This run uses the IHP SG13G2 PDK with a modified .lib file. The gates' delay, capacitance and power values were changed, so the results differ from those of the original IHP SG13G2. The other PDK files (.lef, .gds, wire RC) are unchanged.

`config.mk`:
```
export PLATFORM = ihp-sg13g2
export DESIGN_NAME = imm_gen_pipe
export DESIGN_NICKNAME = d
export VERILOG_FILES = /design/src/rtl/imm_gen_pipe.sv
export SDC_FILE = /design/constraint.sdc
export NUM_CORES = 1
export LEC_CHECK = 0
export BUFFER_PORTS_ARGS = -buffer_cell sg13g2_buf_2
export CAP_MARGIN = 20
export CELL_PAD_IN_SITES_DETAIL_PLACEMENT = 1
export CELL_PAD_IN_SITES_GLOBAL_PLACEMENT = 1
export CORE_MARGIN = 25
export CORE_UTILIZATION = 40
export CTS_CLUSTER_SIZE = 6
export DETAILED_ROUTE_END_ITERATION = 8
export LIB_FILES = /design/modified/sg13g2_stdcell_typ_1p20V_25C.lib
export PLACE_DENSITY = 0.9
export SETUP_SLACK_MARGIN = 0.1
export SYNTH_ARGS = -nofsm -noshare
export SYNTH_HDL_FRONTEND = slang
export SYNTH_SLANG_ARGS = --single-unit
```
`constraint.sdc`:
```
create_clock -name clk -period 1.3 [get_ports clk]
set_input_delay 0.065 -clock clk [delete_from_list [all_inputs] [get_ports clk]]
set_output_delay 0.065 -clock clk [all_outputs]
set_load 0.01 [all_outputs]
```
`src/rtl/imm_gen_pipe.sv`:
```
`default_nettype none
// ============================================================================
// Module   : imm_gen_pipe
// Brief    : Registered RV32/RV64 immediate generator behind a 2-entry
//            valid/ready skid buffer, with sideband tag and flush.
// Revision : 1.0
// ============================================================================
module imm_gen_pipe #(
   parameter int XLEN  = 32,
   parameter int TAG_W = 5
) (
   input  logic             clk,
   input  logic             rst_n,
   input  logic             flush,
   input  logic             in_valid,
   output logic             in_ready,
   input  logic [31:0]      in_instr,
   input  logic [2:0]       in_sel,
   input  logic [TAG_W-1:0] in_tag,
   output logic             out_valid,
   input  logic             out_ready,
   output logic [XLEN-1:0]  out_imm,
   output logic [TAG_W-1:0] out_tag,
   output logic             out_illegal
);

   localparam int c_SH_W = (XLEN == 64) ? 6 : 5;

   typedef struct packed {
      logic             valid;
      logic [XLEN-1:0]  imm;
      logic [TAG_W-1:0] tag;
      logic             illegal;
   } beat_t;

   logic [31:0]     w_raw;
   logic            w_sext;
   logic            w_illegal;
   logic [XLEN-1:0] w_imm;
   logic            w_accept;
   logic            w_pop;
   logic            w_opcode_unused;
   beat_t           w_in;
   beat_t           main_q;
   beat_t           main_d;
   beat_t           skid_q;
   beat_t           skid_d;

   // Opcode bits never contribute to any immediate format.
   assign w_opcode_unused = ^in_instr[6:0];

   // Every format is first built as a 32-bit value; widening to XLEN then
   // only needs to know whether bit 31 is replicated or zero-filled.
   always_comb begin
      w_raw     = 32'd0;
      w_sext    = 1'b0;
      w_illegal = 1'b0;
      case (in_sel)
         3'b000: begin
            w_raw  = {{20{in_instr[31]}}, in_instr[31:20]};
            w_sext = 1'b1;
         end
         3'b001: w_raw[c_SH_W-1:0] = in_instr[20 +: c_SH_W];
         3'b010: begin
            w_raw  = {{20{in_instr[31]}}, in_instr[31:25], in_instr[11:7]};
            w_sext = 1'b1;
         end
         3'b011: begin
            w_raw  = {{19{in_instr[31]}}, in_instr[31], in_instr[7],
                      in_instr[30:25], in_instr[11:8], 1'b0};
            w_sext = 1'b1;
         end
         3'b100: begin
            w_raw  = {in_instr[31:12], 12'd0};
            w_sext = 1'b1;
         end
         3'b101: begin
            w_raw  = {{11{in_instr[31]}}, in_instr[31], in_instr[19:12],
                      in_instr[20], in_instr[30:21], 1'b0};
            w_sext = 1'b1;
         end
         3'b110: w_raw[4:0] = in_instr[19:15];
         default: w_illegal = 1'b1;
      endcase
      w_imm        = {XLEN{w_sext & w_raw[31]}};
      w_imm[31:0]  = w_raw;
      w_in.valid   = 1'b1;
      w_in.imm     = w_imm;
      w_in.tag     = in_tag;
      w_in.illegal = w_illegal;
   end

   // in_ready depends only on the skid flop, so out_ready never reaches it.
   assign in_ready = ~skid_q.valid;
   assign w_accept = in_valid & in_ready;
   assign w_pop    = main_q.valid & out_ready;

   always_comb begin
      main_d = main_q;
      skid_d = skid_q;
      if (flush) begin
         main_d.valid = 1'b0;
         skid_d.valid = 1'b0;
      end else if (!main_q.valid || w_pop) begin
         if (skid_q.valid) begin
            main_d       = skid_q;
            skid_d.valid = 1'b0;
            if (w_accept) begin
               skid_d = w_in;
            end
         end else if (w_accept) begin
            main_d = w_in;
         end else begin
            main_d.valid = 1'b0;
         end
      end else if (w_accept) begin
         skid_d = w_in;
      end
   end

   always_ff @(posedge clk or negedge rst_n) begin
      if (!rst_n) begin
         main_q <= '0;
         skid_q <= '0;
      end else begin
         main_q <= main_d;
         skid_q <= skid_d;
      end
   end

   assign out_valid   = main_q.valid;
   assign out_imm     = main_q.imm;
   assign out_tag     = main_q.tag;
   assign out_illegal = main_q.illegal;

endmodule
`default_nettype wire
```
`ihp-sg13g2_excerpts/config.mk`:
```
# Excerpt of ihp-sg13g2/config.mk
# The design's config.mk overrides what is set with ?=.
export DONT_USE_CELLS += \
sg13g2_lgcp_1 \
sg13g2_sighold \
sg13g2_slgcp_1 \
sg13g2_dfrbp_2
export CORE_MARGIN ?= 17.5
export PLACE_DENSITY ?= 0.65
export MIN_ROUTING_LAYER    ?= Metal2
export MAX_ROUTING_LAYER    ?= Metal5
```
`ihp-sg13g2_excerpts/tech.lef`:
```
# Excerpt of ihp-sg13g2/lef/sg13g2_tech.lef
LAYER Metal2
  TYPE ROUTING ;
  DIRECTION VERTICAL ;
  PITCH 0.48 ;
  WIDTH 0.20 ;
END Metal2
LAYER Metal3
  TYPE ROUTING ;
  DIRECTION HORIZONTAL ;
  PITCH 0.42 ;
  WIDTH 0.20 ;
END Metal3
LAYER Metal4
  TYPE ROUTING ;
  DIRECTION VERTICAL ;
  PITCH 0.48 ;
  WIDTH 0.20 ;
END Metal4
LAYER Metal5
  TYPE ROUTING ;
  DIRECTION HORIZONTAL ;
  PITCH 0.42 ;
  WIDTH 0.20 ;
END Metal5
# Excerpt of ihp-sg13g2/lef/sg13g2_stdcell.lef
SITE CoreSite
  CLASS CORE ;
  SIZE 0.48 BY 3.78 ;
END CoreSite
```
`ihp-sg13g2_excerpts/setRC.tcl`:
```
# Excerpt of ihp-sg13g2/setRC.tcl
# kohm/um and pF/um, for estimates until the routed wires are extracted.
set_layer_rc -layer Metal2 -resistance 2.53519E-03 -capacitance 1.69121E-04
set_layer_rc -layer Metal3 -resistance 1.54329E-03 -capacitance 1.82832E-04
set_layer_rc -layer Metal4 -resistance 6.31424E-04 -capacitance 1.66454E-04
set_layer_rc -layer Metal5 -resistance 6.84051E-04 -capacitance 8.57431E-05
set_wire_rc -signal -resistance 2.07259E-03 -capacitance 1.73072E-04
set_wire_rc -clock -resistance 2.48603E-03 -capacitance 1.44812E-04
```
`ihp-sg13g2_excerpts/modified/cells.lib`:
```
/* Modified .lib (not the original IHP SG13G2 values) */
/* An excerpt, not the whole library; the values are the modified ones that the flow read. Cells:
   for some kinds of gate, the type with the most instances after synthesis of run 1. Some cells of
   the worst setup path after layout of run 1 are included. Some of that path's arcs have their
   delay table, with only the index points near the path's slews and loads. Where several tables fit
   an arc's edges, the slowest sets its delay; tables that set no delay on this path are left out.
   Further tables are examples, with their first few index points only. Everything else is left out.
   */
/* /design/modified/sg13g2_stdcell_typ_1p20V_25C.lib (modified) */
library (sg13g2_stdcell_typ_1p20V_25C) {
  delay_model : table_lookup;
  capacitive_load_unit (1,pf);
  leakage_power_unit : "1pW";
  time_unit : "1ns";
  voltage_unit : "1V";
  nom_voltage : 1.2;
  power_lut_template (POWER_7x7ds1) {
    variable_1 : input_transition_time;
    variable_2 : total_output_net_capacitance;
  }
  lu_table_template (TIMING_DELAY_7x7ds1) {
    variable_1 : input_net_transition;
    variable_2 : total_output_net_capacitance;
  }
  power_lut_template (passive_POWER_7x1ds1) {
    variable_1 : input_transition_time;
  }
  cell (sg13g2_a21oi_1) {
    area : 9.072;
    cell_leakage_power : 138.517;
    pin (Y) {
      direction : "output";
      function : "!((A1*A2)+B1)";
      timing () {
        related_pin : "A1";
        timing_sense : negative_unate;
        timing_type : combinational;
        cell_rise (TIMING_DELAY_7x7ds1) {
          index_1 ("0.0186, 0.0966");
          index_2 ("0.001, 0.0234, 0.039");
          values ( \
            "0.059576, 0.226953, 0.341295", \
            "0.0922627, 0.268176, 0.383056" \
          );
        }
      }
    }
    pin (A1) {
      direction : "input";
      capacitance : 0.00247141;
      rise_capacitance : 0.00244845;
      fall_capacitance : 0.00249437;
    }
    pin (A2) {
      direction : "input";
      capacitance : 0.00250058;
      rise_capacitance : 0.00253857;
      fall_capacitance : 0.00246259;
    }
    pin (B1) {
      direction : "input";
      capacitance : 0.0023602;
      rise_capacitance : 0.00241802;
      fall_capacitance : 0.00230239;
    }
  }
  cell (sg13g2_and2_1) {
    area : 9.072;
    cell_leakage_power : 149.995;
    pin (X) {
      direction : "output";
      function : "(A*B)";
      timing () {
        related_pin : "A";
        timing_sense : positive_unate;
        timing_type : combinational;
        cell_rise (TIMING_DELAY_7x7ds1) {
          index_1 ("0.0186, 0.0966, 0.174");
          index_2 ("0.001, 0.0234");
          values ( \
            "0.110054, 0.224236", \
            "0.163489, 0.279287", \
            "0.198554, 0.315724" \
          );
        }
      }
    }
    pin (A) {
      direction : "input";
      capacitance : 0.00221203;
      rise_capacitance : 0.0022136;
      fall_capacitance : 0.00221044;
    }
    pin (B) {
      direction : "input";
      capacitance : 0.00220642;
      rise_capacitance : 0.00225286;
      fall_capacitance : 0.00215998;
    }
  }
  cell (sg13g2_buf_2) {
    area : 9.072;
    cell_leakage_power : 197.884;
    pin (X) {
      direction : "output";
      function : "A";
    }
    pin (A) {
      direction : "input";
      capacitance : 0.00240972;
      rise_capacitance : 0.00244996;
      fall_capacitance : 0.00236948;
    }
  }
  cell (sg13g2_buf_8) {
    area : 23.5872;
    pin (X) {
      direction : "output";
      function : "A";
      timing () {
        related_pin : "A";
        timing_sense : positive_unate;
        timing_type : combinational;
        cell_rise (TIMING_DELAY_7x7ds1) {
          index_1 ("0.0186, 0.0966, 0.174, 0.3294, 0.6408");
          index_2 ("0.001, 0.1872");
          values ( \
            "0.0765424, 0.176334", \
            "0.12834, 0.229742", \
            "0.162038, 0.266131", \
            "0.210766, 0.320973", \
            "0.277951, 0.40125" \
          );
        }
      }
    }
    pin (A) {
      direction : "input";
      capacitance : 0.00788052;
      rise_capacitance : 0.00801214;
      fall_capacitance : 0.0077489;
    }
  }
  cell (sg13g2_dfrbpq_1) {
    area : 48.9888;
    cell_leakage_power : 418.623;
    pin (Q) {
      direction : "output";
      function : "IQ";
    }
    pin (CLK) {
      direction : "input";
      capacitance : 0.00232653;
      rise_capacitance : 0.00249425;
      fall_capacitance : 0.00213085;
      internal_power () {
        rise_power (passive_POWER_7x1ds1) {
          index_1 ("0.0186, 0.0966");
          values ( \
            "0.0115991, 0.0111935" \
          );
        }
      }
    }
    pin (D) {
      direction : "input";
      capacitance : 0.00119248;
      rise_capacitance : 0.00118401;
      fall_capacitance : 0.00120096;
    }
    pin (RESET_B) {
      direction : "input";
      capacitance : 0.00427279;
      rise_capacitance : 0.00428114;
      fall_capacitance : 0.00426584;
    }
    ff (IQ,IQN) {
      clear : "RESET_B'";
      clocked_on : "CLK";
      next_state : "D";
    }
  }
  cell (sg13g2_dfrbpq_2) {
    area : 50.8032;
    pin (Q) {
      direction : "output";
      function : "IQ";
      timing () {
        related_pin : "CLK";
        timing_sense : non_unate;
        timing_type : rising_edge;
        cell_rise (TIMING_DELAY_7x7ds1) {
          index_1 ("0.0186, 0.0966");
          index_2 ("0.001, 0.0468");
          values ( \
            "0.229446, 0.327766", \
            "0.280888, 0.379195" \
          );
        }
      }
    }
    pin (CLK) {
      direction : "input";
      capacitance : 0.00233441;
      rise_capacitance : 0.00250242;
      fall_capacitance : 0.0021384;
    }
    pin (D) {
      direction : "input";
      capacitance : 0.00119556;
      rise_capacitance : 0.0011872;
      fall_capacitance : 0.00120392;
    }
    pin (RESET_B) {
      direction : "input";
      capacitance : 0.0043098;
      rise_capacitance : 0.00431851;
      fall_capacitance : 0.00430256;
    }
    ff (IQ,IQN) {
      clear : "RESET_B'";
      clocked_on : "CLK";
      next_state : "D";
    }
  }
  cell (sg13g2_inv_1) {
    area : 5.4432;
    cell_leakage_power : 44.7323;
    pin (Y) {
      direction : "output";
      function : "!(A)";
      timing () {
        related_pin : "A";
        timing_sense : negative_unate;
        timing_type : combinational;
        cell_rise (TIMING_DELAY_7x7ds1) {
          index_1 ("0.0186, 0.0966, 0.174");
          index_2 ("0.001, 0.0234");
          values ( \
            "0.020976, 0.0865948", \
            "0.0406301, 0.129927", \
            "0.0504485, 0.164251" \
          );
        }
      }
    }
    pin (A) {
      direction : "input";
      capacitance : 0.00215059;
      rise_capacitance : 0.0021894;
      fall_capacitance : 0.00211178;
    }
  }
  cell (sg13g2_mux2_1) {
    area : 18.144;
    cell_leakage_power : 273.436;
    pin (X) {
      direction : "output";
      function : "(!S*A0)+(S*A1)";
      timing () {
        related_pin : "A0";
        timing_sense : positive_unate;
        timing_type : combinational;
        cell_rise (TIMING_DELAY_7x7ds1) {
          index_1 ("0.0186, 0.0966");
          index_2 ("0.001, 0.0234");
          values ( \
            "0.093315, 0.176728", \
            "0.135262, 0.219067" \
          );
        }
      }
    }
    pin (A0) {
      direction : "input";
      capacitance : 0.00236347;
      rise_capacitance : 0.00239956;
      fall_capacitance : 0.00232737;
    }
    pin (A1) {
      direction : "input";
      capacitance : 0.00245192;
      rise_capacitance : 0.00248787;
      fall_capacitance : 0.00241597;
    }
    pin (S) {
      direction : "input";
      capacitance : 0.00429276;
      rise_capacitance : 0.0043321;
      fall_capacitance : 0.00425343;
    }
  }
  cell (sg13g2_nand2_1) {
    area : 7.2576;
    cell_leakage_power : 76.3709;
    pin (Y) {
      direction : "output";
      function : "!(A*B)";
      timing () {
        related_pin : "A";
        timing_sense : negative_unate;
        timing_type : combinational;
        cell_rise (TIMING_DELAY_7x7ds1) {
          index_1 ("0.0186, 0.0966");
          index_2 ("0.001, 0.0234");
          values ( \
            "0.0236267, 0.0903347", \
            "0.0454538, 0.134694" \
          );
        }
      }
      internal_power () {
        related_pin : "B";
        rise_power (POWER_7x7ds1) {
          index_1 ("0.0186, 0.0966, 0.174");
          index_2 ("0.001, 0.0234");
          values ( \
            "0.00201406, 0.00216639", \
            "0.00185655, 0.00202584", \
            "0.00197667, 0.00196217" \
          );
        }
      }
    }
    pin (A) {
      direction : "input";
      capacitance : 0.00253962;
      rise_capacitance : 0.00257632;
      fall_capacitance : 0.00250291;
    }
    pin (B) {
      direction : "input";
      capacitance : 0.00262075;
      rise_capacitance : 0.00272451;
      fall_capacitance : 0.00251698;
    }
  }
  cell (sg13g2_nor2_1) {
    area : 7.2576;
    cell_leakage_power : 74.6312;
    pin (Y) {
      direction : "output";
      function : "!(A+B)";
    }
    pin (A) {
      direction : "input";
      capacitance : 0.00319271;
      rise_capacitance : 0.00316279;
      fall_capacitance : 0.00322264;
    }
    pin (B) {
      direction : "input";
      capacitance : 0.00306501;
      rise_capacitance : 0.00314241;
      fall_capacitance : 0.00298761;
    }
  }
  cell (sg13g2_nor2_2) {
    area : 10.8864;
    pin (Y) {
      direction : "output";
      function : "!(A+B)";
      timing () {
        related_pin : "B";
        timing_sense : negative_unate;
        timing_type : combinational;
        cell_fall (TIMING_DELAY_7x7ds1) {
          index_1 ("0.0186, 0.0966, 0.174");
          index_2 ("0.001, 0.0234");
          values ( \
            "0.0282527, 0.0680829", \
            "0.0552456, 0.124481", \
            "0.069472, 0.161396" \
          );
        }
      }
    }
    pin (A) {
      direction : "input";
      capacitance : 0.00609349;
      rise_capacitance : 0.00604548;
      fall_capacitance : 0.00614149;
    }
    pin (B) {
      direction : "input";
      capacitance : 0.00588454;
      rise_capacitance : 0.00603868;
      fall_capacitance : 0.00573039;
    }
  }
  cell (sg13g2_nor3_2) {
    area : 16.3296;
    pin (Y) {
      direction : "output";
      function : "!(A+B+C)";
      timing () {
        related_pin : "B";
        timing_sense : negative_unate;
        timing_type : combinational;
        cell_rise (TIMING_DELAY_7x7ds1) {
          index_1 ("0.0186, 0.0966, 0.174");
          index_2 ("0.001, 0.0468");
          values ( \
            "0.0925174, 0.385235", \
            "0.127618, 0.426838", \
            "0.148441, 0.464285" \
          );
        }
      }
    }
    pin (A) {
      direction : "input";
      capacitance : 0.00604767;
      rise_capacitance : 0.00597861;
      fall_capacitance : 0.00611674;
    }
    pin (B) {
      direction : "input";
      capacitance : 0.00603939;
      rise_capacitance : 0.00603766;
      fall_capacitance : 0.00604111;
    }
    pin (C) {
      direction : "input";
      capacitance : 0.00585044;
      rise_capacitance : 0.00603031;
      fall_capacitance : 0.00567057;
    }
  }
  cell (sg13g2_o21ai_1) {
    area : 9.072;
    cell_leakage_power : 88.648;
    pin (Y) {
      direction : "output";
      function : "!((A1+A2)*B1)";
      timing () {
        related_pin : "A2";
        timing_sense : negative_unate;
        timing_type : combinational;
        cell_rise (TIMING_DELAY_7x7ds1) {
          index_1 ("0.0966, 0.174");
          index_2 ("0.001, 0.0234");
          values ( \
            "0.156457, 0.448546", \
            "0.193205, 0.510495" \
          );
        }
      }
      timing () {
        related_pin : "B1";
        timing_sense : negative_unate;
        timing_type : combinational;
        when : "(!A1 * A2)";
        cell_fall (TIMING_DELAY_7x7ds1) {
          index_1 ("0.0186, 0.0966");
          index_2 ("0.001, 0.0234");
          values ( \
            "0.0543479, 0.223249", \
            "0.0913473, 0.293531" \
          );
        }
      }
      internal_power () {
        related_pin : "B1";
        rise_power (POWER_7x7ds1) {
          index_1 ("0.0186, 0.0966");
          index_2 ("0.001, 0.0234, 0.039");
          values ( \
            "0.00172614, 0.00224959, 0.00224182", \
            "0.00156982, 0.00200902, 0.00204874" \
          );
        }
      }
    }
    pin (A1) {
      direction : "input";
      capacitance : 0.00242752;
      rise_capacitance : 0.00249421;
      fall_capacitance : 0.00236082;
    }
    pin (A2) {
      direction : "input";
      capacitance : 0.00240523;
      rise_capacitance : 0.00253983;
      fall_capacitance : 0.00227064;
    }
    pin (B1) {
      direction : "input";
      capacitance : 0.00231093;
      rise_capacitance : 0.00237573;
      fall_capacitance : 0.00224614;
    }
  }
  cell (sg13g2_or3_1) {
    area : 12.7008;
    cell_leakage_power : 119.485;
    pin (X) {
      direction : "output";
      function : "(A+B+C)";
      timing () {
        related_pin : "A";
        timing_sense : positive_unate;
        timing_type : combinational;
        cell_rise (TIMING_DELAY_7x7ds1) {
          index_1 ("0.0186, 0.0966, 0.174");
          index_2 ("0.001, 0.0234");
          values ( \
            "0.060683, 0.124265", \
            "0.0991155, 0.163068", \
            "0.125245, 0.190224" \
          );
        }
      }
    }
    pin (A) {
      direction : "input";
      capacitance : 0.00274988;
      rise_capacitance : 0.0027611;
      fall_capacitance : 0.00273868;
    }
    pin (B) {
      direction : "input";
      capacitance : 0.00267929;
      rise_capacitance : 0.00271824;
      fall_capacitance : 0.00264033;
    }
    pin (C) {
      direction : "input";
      capacitance : 0.00254726;
      rise_capacitance : 0.00264935;
      fall_capacitance : 0.00244519;
    }
  }
  cell (sg13g2_xor2_1) {
    area : 14.5152;
    cell_leakage_power : 194.058;
    pin (X) {
      direction : "output";
      function : "(A^B)";
      timing () {
        related_pin : "A";
        timing_sense : non_unate;
        timing_type : combinational;
        cell_rise (TIMING_DELAY_7x7ds1) {
          index_1 ("0.0186, 0.0966, 0.174");
          index_2 ("0.001, 0.0234");
          values ( \
            "0.0792804, 0.2574", \
            "0.117908, 0.302085", \
            "0.141548, 0.339701" \
          );
        }
      }
    }
    pin (A) {
      direction : "input";
      capacitance : 0.00413659;
      rise_capacitance : 0.00418583;
      fall_capacitance : 0.00408735;
    }
    pin (B) {
      direction : "input";
      capacitance : 0.00369764;
      rise_capacitance : 0.00375607;
      fall_capacitance : 0.0036392;
    }
  }
}
```
# results with the modified .lib
# ---- Cells and area after synthesis of run 1, for the excerpt's cell types
# cell n area_um2
set synth_cells_by_type {}
lappend synth_cells_by_type {dfrbpq_1 78 3821.1}
lappend synth_cells_by_type {o21ai_1 77 698.5}
lappend synth_cells_by_type {nand2_1 54 391.9}
lappend synth_cells_by_type {inv_1 33 179.6}
lappend synth_cells_by_type {a21oi_1 24 217.7}
lappend synth_cells_by_type {nor2_1 17 123.4}
lappend synth_cells_by_type {mux2_1 15 272.2}
lappend synth_cells_by_type {buf_2 15 136.1}
lappend synth_cells_by_type {and2_1 11 99.8}
lappend synth_cells_by_type {buf_8 6 141.5}
lappend synth_cells_by_type {nor3_2 1 16.3}
lappend synth_cells_by_type {xor2_1 1 14.5}
lappend synth_cells_by_type {or3_1 1 12.7}
lappend synth_cells_by_type {{other types (16)} 104 1187.6}
lappend synth_cells_by_type {total 437 7313.1}

# ---- Cell delays on the worst setup path of the routed design of run 1
# Loads are pin plus wire capacitance. Wire resistance can move a delay away from a plain table lookup.
dict set report layout_launch {
  kind {register -> register}
  launch_clk_at_ns 0.4784
}
# cell pins edges wire_delay_in_ns in_slew_ns output_load_pF cell_delay_ns
set layout_path_arcs {}
lappend layout_path_arcs {dfrbpq_2 {CLK -> Q} {rise -> rise} 0.0000 0.0473 0.0302 0.3107}
lappend layout_path_arcs {nor2_2 {B -> Y} {rise -> fall} 0.0003 0.0990 0.0123 0.0910}
lappend layout_path_arcs {nor3_2 {B -> Y} {fall -> rise} 0.0002 0.0589 0.0189 0.2261}
lappend layout_path_arcs {buf_8 {A -> X} {rise -> rise} 0.0006 0.2175 0.0422 0.1988}
lappend layout_path_arcs {buf_8 {A -> X} {rise -> rise} 0.0006 0.0569 0.0106 0.1072}
lappend layout_path_arcs {o21ai_1 {B1 -> Y} {rise -> fall} 0.0001 0.0284 0.0130 0.1515}
lappend layout_path_arcs {o21ai_1 {A2 -> Y} {fall -> rise} 0.0002 0.1715 0.0086 0.2996}
dict set report layout_path_end {
  arrival_ns 1.8654
  required_time_ns 1.5350
  path_slack_ns -0.3304
}

# results with the modified .lib
==> results.json, run 1 <==
{
  "status": "finished, violations left",
  "violations": "max-fanout violations, negative setup slack",
  "layout_setup_ws_ns": -0.3304,
  "crit_slowest_cell": "dfrbpq_2",
  "yosysTopAreaCell": "dfrbpq_1",
  "static-leakage-power_nw": 449.5,
  "path_delay_family": "compound AO/OA/AOI/OAI gates",
  "clk_pin_slew_ns": 0.05,
  "grt_overflow": 0,
  "h-tree-depth": 4,
  "drt-initial-drc-count": 357,
  "slew_viol_final": 0,
  "start_util": 0.4113,
  "hold_depth": 3,
  "wirelength_metal2_um": 12180,
  "avgViaCountPerCell": 6.381,
  "wl_metal4_um": 922,
  "synthTopCellsByArea": "dfrbpq_1 (52%), o21ai_1 (9.6%), nand2_1 (5.4%)",
  "cp_cell_sequence": "nor2_2 -> nor3_2 -> buf_8 -> buf_8 -> o21ai_1 -> o21ai_1",
  "dpl-instance-area_um2": 8713,
  "clock_skew_ns": 0.007963,
  "io_pins": 85,
  "powerDensity_nw_per_um2": 616.1,
  "n_tap_cell": 0,
  "die_y_um": 185.2,
  "cts_tree": "built",
  "highest_layer": "Metal4",
  "wl_per_cell_um": 32.87,
  "fin_nets": 688,
  "crit_type": "reg -> reg",
  "die_w_um": 185.2,
  "cpPeakStageDelay_ns": 0.31,
  "clock.fmax_mhz": 613.3,
  "diodes": 0,
  "crit_path_start_kind": "flop",
  "drtPass1Iterations": 4,
  "metal3WireLength_um": 8462,
  "dieArea_um2": 34310,
  "synth_top_area_share": 0.5225,
  "cts_root_buf": "buf_4",
  "rows": 35,
  "yosysSeqAreaShare": 0.5225,
  "syn-num-nets": 482,
  "routed_wl_um": 21560,
  "fanout_violations": 1,
  "worst_pin_slew_ns": 0.4127,
  "cts_buffer_depth": 2,
  "r2r_slack_ns": -0.33,
  "syn_inst": 437,
  "worst_skew_pair.late_latency_ns": 0.49,
  "hpwl_um": 14750,
  "path_max_fanout": 4,
  "synth.avg_cell_area_um2": 16.74,
  "synth_area_um2": 7314,
  "required_ns": 1.53,
  "numPortBuffers": 77,
  "cts_buffers": 17,
  "arrival_ns": 1.87,
  "vdd_drop_max_v": 0.006339,
  "yosys_warnings": 1,
  "final_cells": 656,
  "rsz0062_at_grt": "true",
  "relSlewSlack": 0.8354,
  "finalCritPeriodShare": 1.254,
  "ant_nets": 0,
  "layout-drive-gt1-share": 0.2988,
  "finalHoldViolations": 0,
  "holdWs_ns": 0.01648,
  "final-seq-area_um2": 3825,
  "grt_pass1_vias": 4270,
  "synth-seq-cells": 78,
  "multi_input_area_um2": 2999,
  "grt_use_total": 0.08396,
  "core_um2": 17780,
  "min_period_ns": 1.630,
  "drc_errors": 0,
  "grt_pass1_wl_um": 31650,
  "vias": 4186,
  "maxCapViolations": 0,
  "power.total_mw": 6.417,
  "routabilityCongestion": 0.5443,
  "antenna_found_initial": 0,
  "path_buf_inv": 2,
  "design_area_um2": 10420,
  "post-place-ws_ns": -0.2293,
  "utilization": 0.5858,
  "tns_ns": -9.940,
  "ys_types": 29,
  "grt_max_degree": 17,
  "placed_cells": 584,
  "critical_path_depth": 6,
  "clock_sinks": 78,
  "endpoint_kind": "flop",
  "fillerInstances": 1145,
  "hp-class": "in -> reg",
  "syn_to_final_growth_pct": 42.42,
  "final-setup-viol-count": 76,
  "r2r_cells": 6
}
## layer usage
metal / up-vias / track usage
Metal2: 2061 / 0.2282
Metal1: 2004 / -
Metal4: 0 / 0.002905
Metal5: - / 0
Metal3: 121 / 0.1178
## worst paths after layout
path | from | end
max | skid_q[38]$_DFFE_PN0P_ | out_imm[20]$_DFFE_PN0P_
min | in_instr[12] | skid_q[18]$_DFFE_PN0P_
max reg2reg | skid_q[38]$_DFFE_PN0P_ | out_imm[20]$_DFFE_PN0P_
min reg2reg | skid_q[28]$_DFFE_PN0P_ | skid_q[28]$_DFFE_PN0P_
max in group asynchronous | rst_n | skid_q[11]$_DFFE_PN0P_
min in group asynchronous | rst_n | skid_q[25]$_DFFE_PN0P_
## power breakdown
group          internal (mW)  total (mW)  switching (mW)
clock network          0.715        1.37           0.652
registers               4.01        4.16           0.159
logic                  0.383       0.886           0.503
## cells in the final DEF (no fill, tap or decap), types with 2 or more instances in the layout
cell type       n
nor2b_1         3
nor2b_2         2
buf_4           2
nor4_1          2
a21oi_1        19
nand3b_1        2
and2_1         11
nor2_2          3
inv_1          32
dfrbpq_1       76
buf_16         11
mux2_1         15
nand4_1         3
a22oi_1        21
o21ai_1        77
a21oi_2         5
nor3_1         11
nand3_1         8
buf_2          98
nor3_2          2
nand2b_1        8
buf_8          49
nand2_1        54
nor4_2         18
dlygate4sd3_1  14
nor2_1         14
buf_1          84
dfrbpq_2        2
and4_1          4
## area by class of cell
type                            count  share of cell area
Timing Repair Buffer              226              0.2790
Clock buffer                       32             0.04842
Sequential cell                    78              0.3672
Inverter                           33             0.01742
Multi-Input combinational cell    287              0.2879
## state kept, by name, indices dropped and copies added, names as in the netlist
register     flops
out_imm         32
out_illegal      1
out_tag          5
skid_q          39
out_valid        1
## cell families after synthesis
logic type / Yosys count / synth area share
and+or+nand+nor: 148 / 0.1905
AOI/OAI and AO/OA: 123 / 0.1582
DFF: 78 / 0.5225
buffers and inverters: 72 / 0.08957
muxes: 15 / 0.03722
xor gates and xnor gates: 1 / 0.001985
## synth_stat cells
master    count
nor4_1       12
nand3_1       8
a21o_1        1
o21ai_1      77
nor2b_2       2
nor4_2        8
mux2_1       15
buf_2        15
nand2b_1      9
a21oi_1      24
and4_1        4
nand3b_1      2
buf_4         4
buf_1        13
nand4_1       3
and3_1        1
dfrbpq_1     78
buf_16        1
xor2_1        1
and2_1       11
buf_8         6
inv_1        33
nand2_1      54
nor3_2        1
nor2b_1       3
or3_1         1
nor2_1       17
a22oi_1      21
nor3_1       12
## worst register-to-register path: cells and delay by family, from the launching register on
kind | cells | stage delay (ns)
AOI/OAI and AO/OA | 2 | 0.45
and+or+nand+nor | 2 | 0.32
DFF | 1 | 0.31
buffers and inverters | 2 | 0.31
## repair_timing
item	in CTS	in global routing
pin swaps	45	19
setup endpoints to repair	77	80
hold buffers	13	1
setup buffers	16	21
resized for setup	60	41
endpoints found under the hold margin	18	1
Note: power is estimated with default switching activity, not from simulation.
==> run 2: changes to the inputs <==
CORE_UTILIZATION = 45   (was 40)
PLACE_DENSITY = 0.95   (was 0.9)
clock period = 1.9 ns   (was 1.3 ns; I/O delays follow)
# results with the modified .lib
==> run 2 against run 1 <==
Against the previous run:
- the run ends with max-fanout violations unresolved
- sequential power decreased by 31%
- non-clock buffer count decreased by 57
- highest routed layer is now Metal5
- routed wire length decreased by 6.3%
- clock power decreased by 38%
- total power decreased by 34%
- critical path type unchanged
- clock skew decreased by 0.0020 ns
- largest power group unchanged
==> results.json, run 2 (same netlist as run 1, synthesis figures left out) <==
{
  "status": "finished, violations left",
  "violations": "max-fanout violations",
  "dieArea_um2": 31500,
  "routed_wl_um": 20200,
  "path_delay_family": "simple AND/OR/NAND/NOR gates",
  "path_buf_inv": 3,
  "syn_to_final_growth_pct": 20.96,
  "worst_skew_pair.late_latency_ns": 0.47,
  "power.total_mw": 4.215,
  "final-setup-viol-count": 0,
  "tns_ns": 0,
  "power_frac_clock": 0.200,
  "drt-initial-drc-count": 275,
  "numPortBuffers": 77,
  "powerDensity_nw_per_um2": 476.4,
  "hp-class": "in -> reg",
  "fanout_violations": 1,
  "grt_pass1_vias": 4031,
  "crit_path_start_kind": "flop",
  "hpwl_um": 14150,
  "die_w_um": 177.5,
  "wl_metal4_um": 1064,
  "diodes": 0,
  "layout-drive-gt1-share": 0.2065,
  "grt_pass1_wl_um": 30050,
  "multi_input_area_um2": 2863,
  "clk_pin_slew_ns": 0.05,
  "final-seq-area_um2": 3821,
  "layout_setup_ws_ns": 0.1653,
  "fillerInstances": 1080,
  "die_y_um": 177.5,
  "slew_viol_final": 0,
  "ant_nets": 0,
  "h-tree-depth": 4,
  "share_seq_of_total_power": 0.677,
  "wirelength_metal2_um": 11220,
  "cts_tree": "built",
  "worst_pin_slew_ns": 0.4154,
  "p_sw_frac": 0.1979,
  "min_to": "out_valid$_DFFE_PN0P_",
  "switching_power_uw": 833.9,
  "r2r_end": "skid_q[31]$_DFFE_PN0P_",
  "drtPass1Iterations": 4,
  "endpoint_kind": "flop",
  "top_register": "skid_q",
  "power_frac_comb": 0.123,
  "clock.fmax_mhz": 576.5,
  "utilization": 0.5597,
  "cts_root_buf": "buf_4",
  "highest_layer": "Metal5",
  "relSlewSlack": 0.8343,
  "arrival_ns": 2.02,
  "post-place-ws_ns": 0.1542,
  "min_period_ns": 1.735,
  "finalHoldViolations": 0,
  "static-leakage-power_nw": 391.0,
  "cts_buffer_depth": 2,
  "cts_buffers": 17,
  "crit_path_frequent_cell": "buf_2",
  "r2r_cells": 7,
  "wl_per_cell_um": 34.47,
  "grt_overflow": 0,
  "largest_register_ffs": 39,
  "fin_nets": 631,
  "finalCritPeriodShare": 0.9130,
  "rsz0062_at_grt": "true",
  "final_cell_mix": "buf_2 (86), dfrbpq_1 (78), o21ai_1 (77)",
  "cpPeakStageDelay_ns": 0.33,
  "metal3WireLength_um": 7909,
  "vias": 3953,
  "p_int_mw": 3.380,
  "crit_type": "reg -> reg",
  "clock_skew_ns": 0.005926,
  "final_common_cell": "buf_2",
  "clock_sinks": 78,
  "n_tap_cell": 0,
  "vdd_drop_max_v": 0.006190,
  "maxCapViolations": 0,
  "routabilityCongestion": 0.5244,
  "grt_max_degree": 17,
  "hold_depth": 3,
  "rows": 33,
  "drc_errors": 0,
  "core_um2": 15810,
  "required_ns": 2.18,
  "min-delay-start": "out_ready",
  "reg2reg_from": "out_valid$_DFFE_PN0P_",
  "start_util": 0.4627,
  "critical_path_depth": 7,
  "r2r_slack_ns": 0.17,
  "avgViaCountPerCell": 6.746,
  "cp_cell_sequence": "nor2b_2 -> nand3_1 -> buf_2 -> buf_2 -> buf_1 -> nor4_1 -> a21oi_1",
  "io_pins": 85,
  "crit_slowest_cell": "nor4_1",
  "antenna_found_initial": 0,
  "grt_use_total": 0.08574,
  "path_max_fanout": 5
}
==> run 2: changes by cell type in the layout (fill, tap and decap cells not counted), moves of 8 or more <==
cell    delta
buf_2     -12
nor4_1     +8
buf_16    -11
buf_1     -18
buf_8     -30
nor4_2     -8
==> run 2: layout make-up <==
type / instances / share of cell area
clock buffers: 19 / 0.04635
inverters: 33 / 0.02030
multi-input cells: 287 / 0.3236
flip-flops and latches: 78 / 0.4319
repair buffers: 169 / 0.1778
==> run 2: worst max path at each step <==
stage | startpoint | end | slack, ns
final | out_valid$_DFFE_PN0P_ | skid_q[31]$_DFFE_PN0P_ | 0.17
after global placement | out_valid$_DFFE_PN0P_ | skid_q[34]$_DFFE_PN0P_ | 0.25
after detailed placement | out_valid$_DFFE_PN0P_ | skid_q[28]$_DFFE_PN0P_ | 0.15
after CTS | skid_q[38]$_DFFE_PN0P_ | in_ready | 0.12
after floorplan | out_valid$_DFFE_PN0P_ | skid_q[17]$_DFFE_PN0P_ | 0.55
after global routing | out_valid$_DFFE_PN0P_ | skid_q[36]$_DFFE_PN0P_ | 0.04
==> run 2: what timing repair did <==
| item | in CTS | in global routing |
|---|---|---|
| hold buffers | 15 | 1 |
| gates resized for setup | 0 | 5 |
| endpoints found under the setup margin | 4 | 16 |
| hold endpoints to repair | 22 | 1 |
| setup buffers | 3 | 2 |
| pin swaps | 1 | 1 |
==> run 2: through the flow <==
step	cells	area (um^2)	hold slack [ns]
2_1_floorplan	437	7314	0.1656
6_report	586	8847	0.01412
3_3_place_gp	546	8107	0.3171
3_5_place_dp	546	8107	0.3237
4_1_cts	583	8787	0.006835
5_1_grt	586	8847	-0.001734
==> run 2: routing by layer <==
layer,global-route usage,vias to the layer above
Metal4,0.003289,4
Metal1,-,1873
Metal2,0.2341,1938
Metal5,0,-
Metal3,0.1192,138
==> run 2: worst register-to-register path: cells and delay by family, from the launching register on <==
family / cells / stage delay (ns)
AOI/OAI and AO/OA: 1 / 0.10
buffers and inverters: 3 / 0.52
DFF: 1 / 0.28
and+or+nand+nor: 3 / 0.67
==> run 2: power by group through the flow <==
stage	registers [mW]	clock network [mW]	logic (mW)
global placement	2.85	0	0.449
global route	2.87	0.920	0.582
floorplan	2.87	0	0.235
CTS	2.85	0.839	0.507
detailed placement	2.87	0	0.480
finish	2.85	0.845	0.516
==> run 3: changes to the inputs <==
CORE_MARGIN = 20   (was 25)
CORE_UTILIZATION = 30   (was 45)
PLACE_DENSITY = 0.71   (was 0.95)
# results with the modified .lib
==> run 3 against run 2 <==
Against the previous run:
- setup slack improved by 0.11 ns
- core utilization fell by 17 points
- clock power rose by 60%
- the flow still finishes with violations (max-fanout violations)
- total power rose by 11%
- final cell count rose by 0.17%
- register-to-register slack improved by 0.11 ns
- critical path depth fell by 2
- count of clock-buffer cells in the layout did not move
- first-iteration DRC count fell by 35%
==> results.json, run 3 (same netlist as run 1, synthesis figures left out) <==
{
  "routed_wl_um": 17190,
  "core_um2": 23510,
  "cts_root_buf": "buf_8",
  "rsz0062_at_grt": "false",
  "fanout_violations": 1,
  "arrival_ns": 1.82,
  "routabilityCongestion": 0.5065,
  "largest_register_ffs": 39,
  "min-delay-start": "in_sel[1]",
  "holdWs_ns": 0.03488,
  "grt_overflow": 0,
  "n_tap_cell": 0,
  "syn_to_final_growth_pct": 26.17,
  "reg2reg_from": "out_valid$_DFFE_PN0P_",
  "avgViaCountPerCell": 6.169,
  "powerDensity_nw_per_um2": 505.3,
  "r2r_slack_ns": 0.28,
  "tns_ns": 0,
  "maxCapViolations": 0,
  "drc_errors": 0,
  "relSlewSlack": 0.7363,
  "dieArea_um2": 38470,
  "finalCritPeriodShare": 0.8532,
  "layout-drive-gt1-share": 0.2147,
  "hp-class": "in -> reg",
  "final-setup-viol-count": 0,
  "grt_pass1_vias": 3918,
  "rows": 40,
  "crit_type": "reg -> reg",
  "clk_pin_slew_ns": 0.04,
  "grt_pass1_wl_um": 26620,
  "crit_path_start_kind": "flop",
  "cts_tree": "built",
  "cts_buffer_depth": 2,
  "top_register": "skid_q",
  "slew_viol_final": 0,
  "start_util": 0.3110,
  "io_pins": 85,
  "drt-initial-drc-count": 179,
  "clock.fmax_mhz": 616.9,
  "vdd_drop_max_v": 0.006846,
  "vias": 3621,
  "ant_nets": 0,
  "antenna_found_initial": 0,
  "min_to": "skid_q[0]$_DFFE_PN0P_",
  "required_ns": 2.10,
  "worst_pin_slew_ns": 0.6613,
  "min_period_ns": 1.621,
  "diodes": 0,
  "clock_sinks": 78,
  "r2r_cells": 5,
  "drtPass1Iterations": 4,
  "hold_depth": 3,
  "fin_nets": 632,
  "die_y_um": 196.1,
  "wl_per_cell_um": 29.29,
  "finalHoldViolations": 0,
  "h-tree-depth": 4,
  "static-leakage-power_nw": 828.7,
  "r2r_end": "skid_q[14]$_DFFE_PN0P_",
  "grt_use_total": 0.06095,
  "worst_skew_pair.late_latency_ns": 0.41,
  "numPortBuffers": 77,
  "grt_max_degree": 17,
  "endpoint_kind": "flop",
  "hpwl_um": 13890,
  "clock_skew_ns": 0.004510,
  "violations": "max-fanout violations",
  "final_common_cell": "buf_2",
  "die_w_um": 196.1,
  "path_max_fanout": 8,
  "final_cell_mix": "buf_2 (89), o21ai_1 (77), dfrbpq_1 (77)",
  "status": "finished, violations left",
  "cts_buffers": 17
}
-- run 3: worst max path at each step --
stage | from | to | cells after the start
floorplan | out_valid$_DFFE_PN0P_ | skid_q[17]$_DFFE_PN0P_ | 5
global placement | in_sel[1] | out_imm[29]$_DFFE_PN0P_ | 6
detailed placement | in_sel[1] | out_imm[29]$_DFFE_PN0P_ | 6
CTS | skid_q[38]$_DFFE_PN0P_ | out_imm[18]$_DFFE_PN0P_ | 5
global route | skid_q[38]$_DFFE_PN0P_ | out_imm[23]$_DFFE_PN0P_ | 5
finish | out_valid$_DFFE_PN0P_ | skid_q[14]$_DFFE_PN0P_ | 5
-- run 3: critical path, cell delays in order (launching register included) --
cell      delay, ns
dfrbpq_1       0.27
nor2b_2        0.23
and3_2         0.42
buf_1          0.26
nand3_1        0.13
o21ai_1        0.10
-- run 3: final cells by class --
cell class / instances / area, um^2
flip-flops and latches: 78 / 3823
clock buffers: 19 / 767.5
fillers: 1647 / 14290
multi-input cells: 287 / 2841
repair buffers: 170 / 1617
inverters: 33 / 179.6
-- run 3: per-stage QoR --
| step | utilization | setup WS, ns | power (mW) | instance area, um^2 | std cells |
|---|---|---|---|---|---|
| after floorplan | - | 0.5472 | 3.102 | 7314 | 437 |
| after global placement | 0.3472 | 0.1405 | 3.315 | 8165 | 549 |
| after detailed placement | 0.3472 | 0.04587 | 3.344 | 8165 | 549 |
| after CTS | 0.3919 | 0.1605 | 4.710 | 9215 | 587 |
| after global routing | 0.3924 | 0.1544 | 4.851 | 9228 | 587 |
| final | 0.3924 | 0.2789 | 4.663 | 9228 | 587 |
-- run 3: layer usage --
metal | vias up | part of all wire | GRT usage | wire (um)
Metal1 | 1874 | - | - | -
Metal2 | 1705 | 0.54 | 0.1550 | 9296
Metal4 | 0 | 0.013 | 0 | 216
Metal5 | - | 0 | 0 | 0
Metal3 | 42 | 0.45 | 0.09546 | 7681
-- run 3: where the power goes --
group          internal (mW)  switching (mW)
logic                  0.203           0.277
registers               2.75          0.0907
clock network          0.853           0.492
total                   3.80           0.860
-- run 3: timing repair --
item / CTS / global route
setup buffers: 5 / 0
resized for setup: 0 / 7
setup endpoints to repair: 6 / 30
hold buffers: 14 / 0
hold endpoints to repair: 18 / 0
pin swaps: 2 / 0
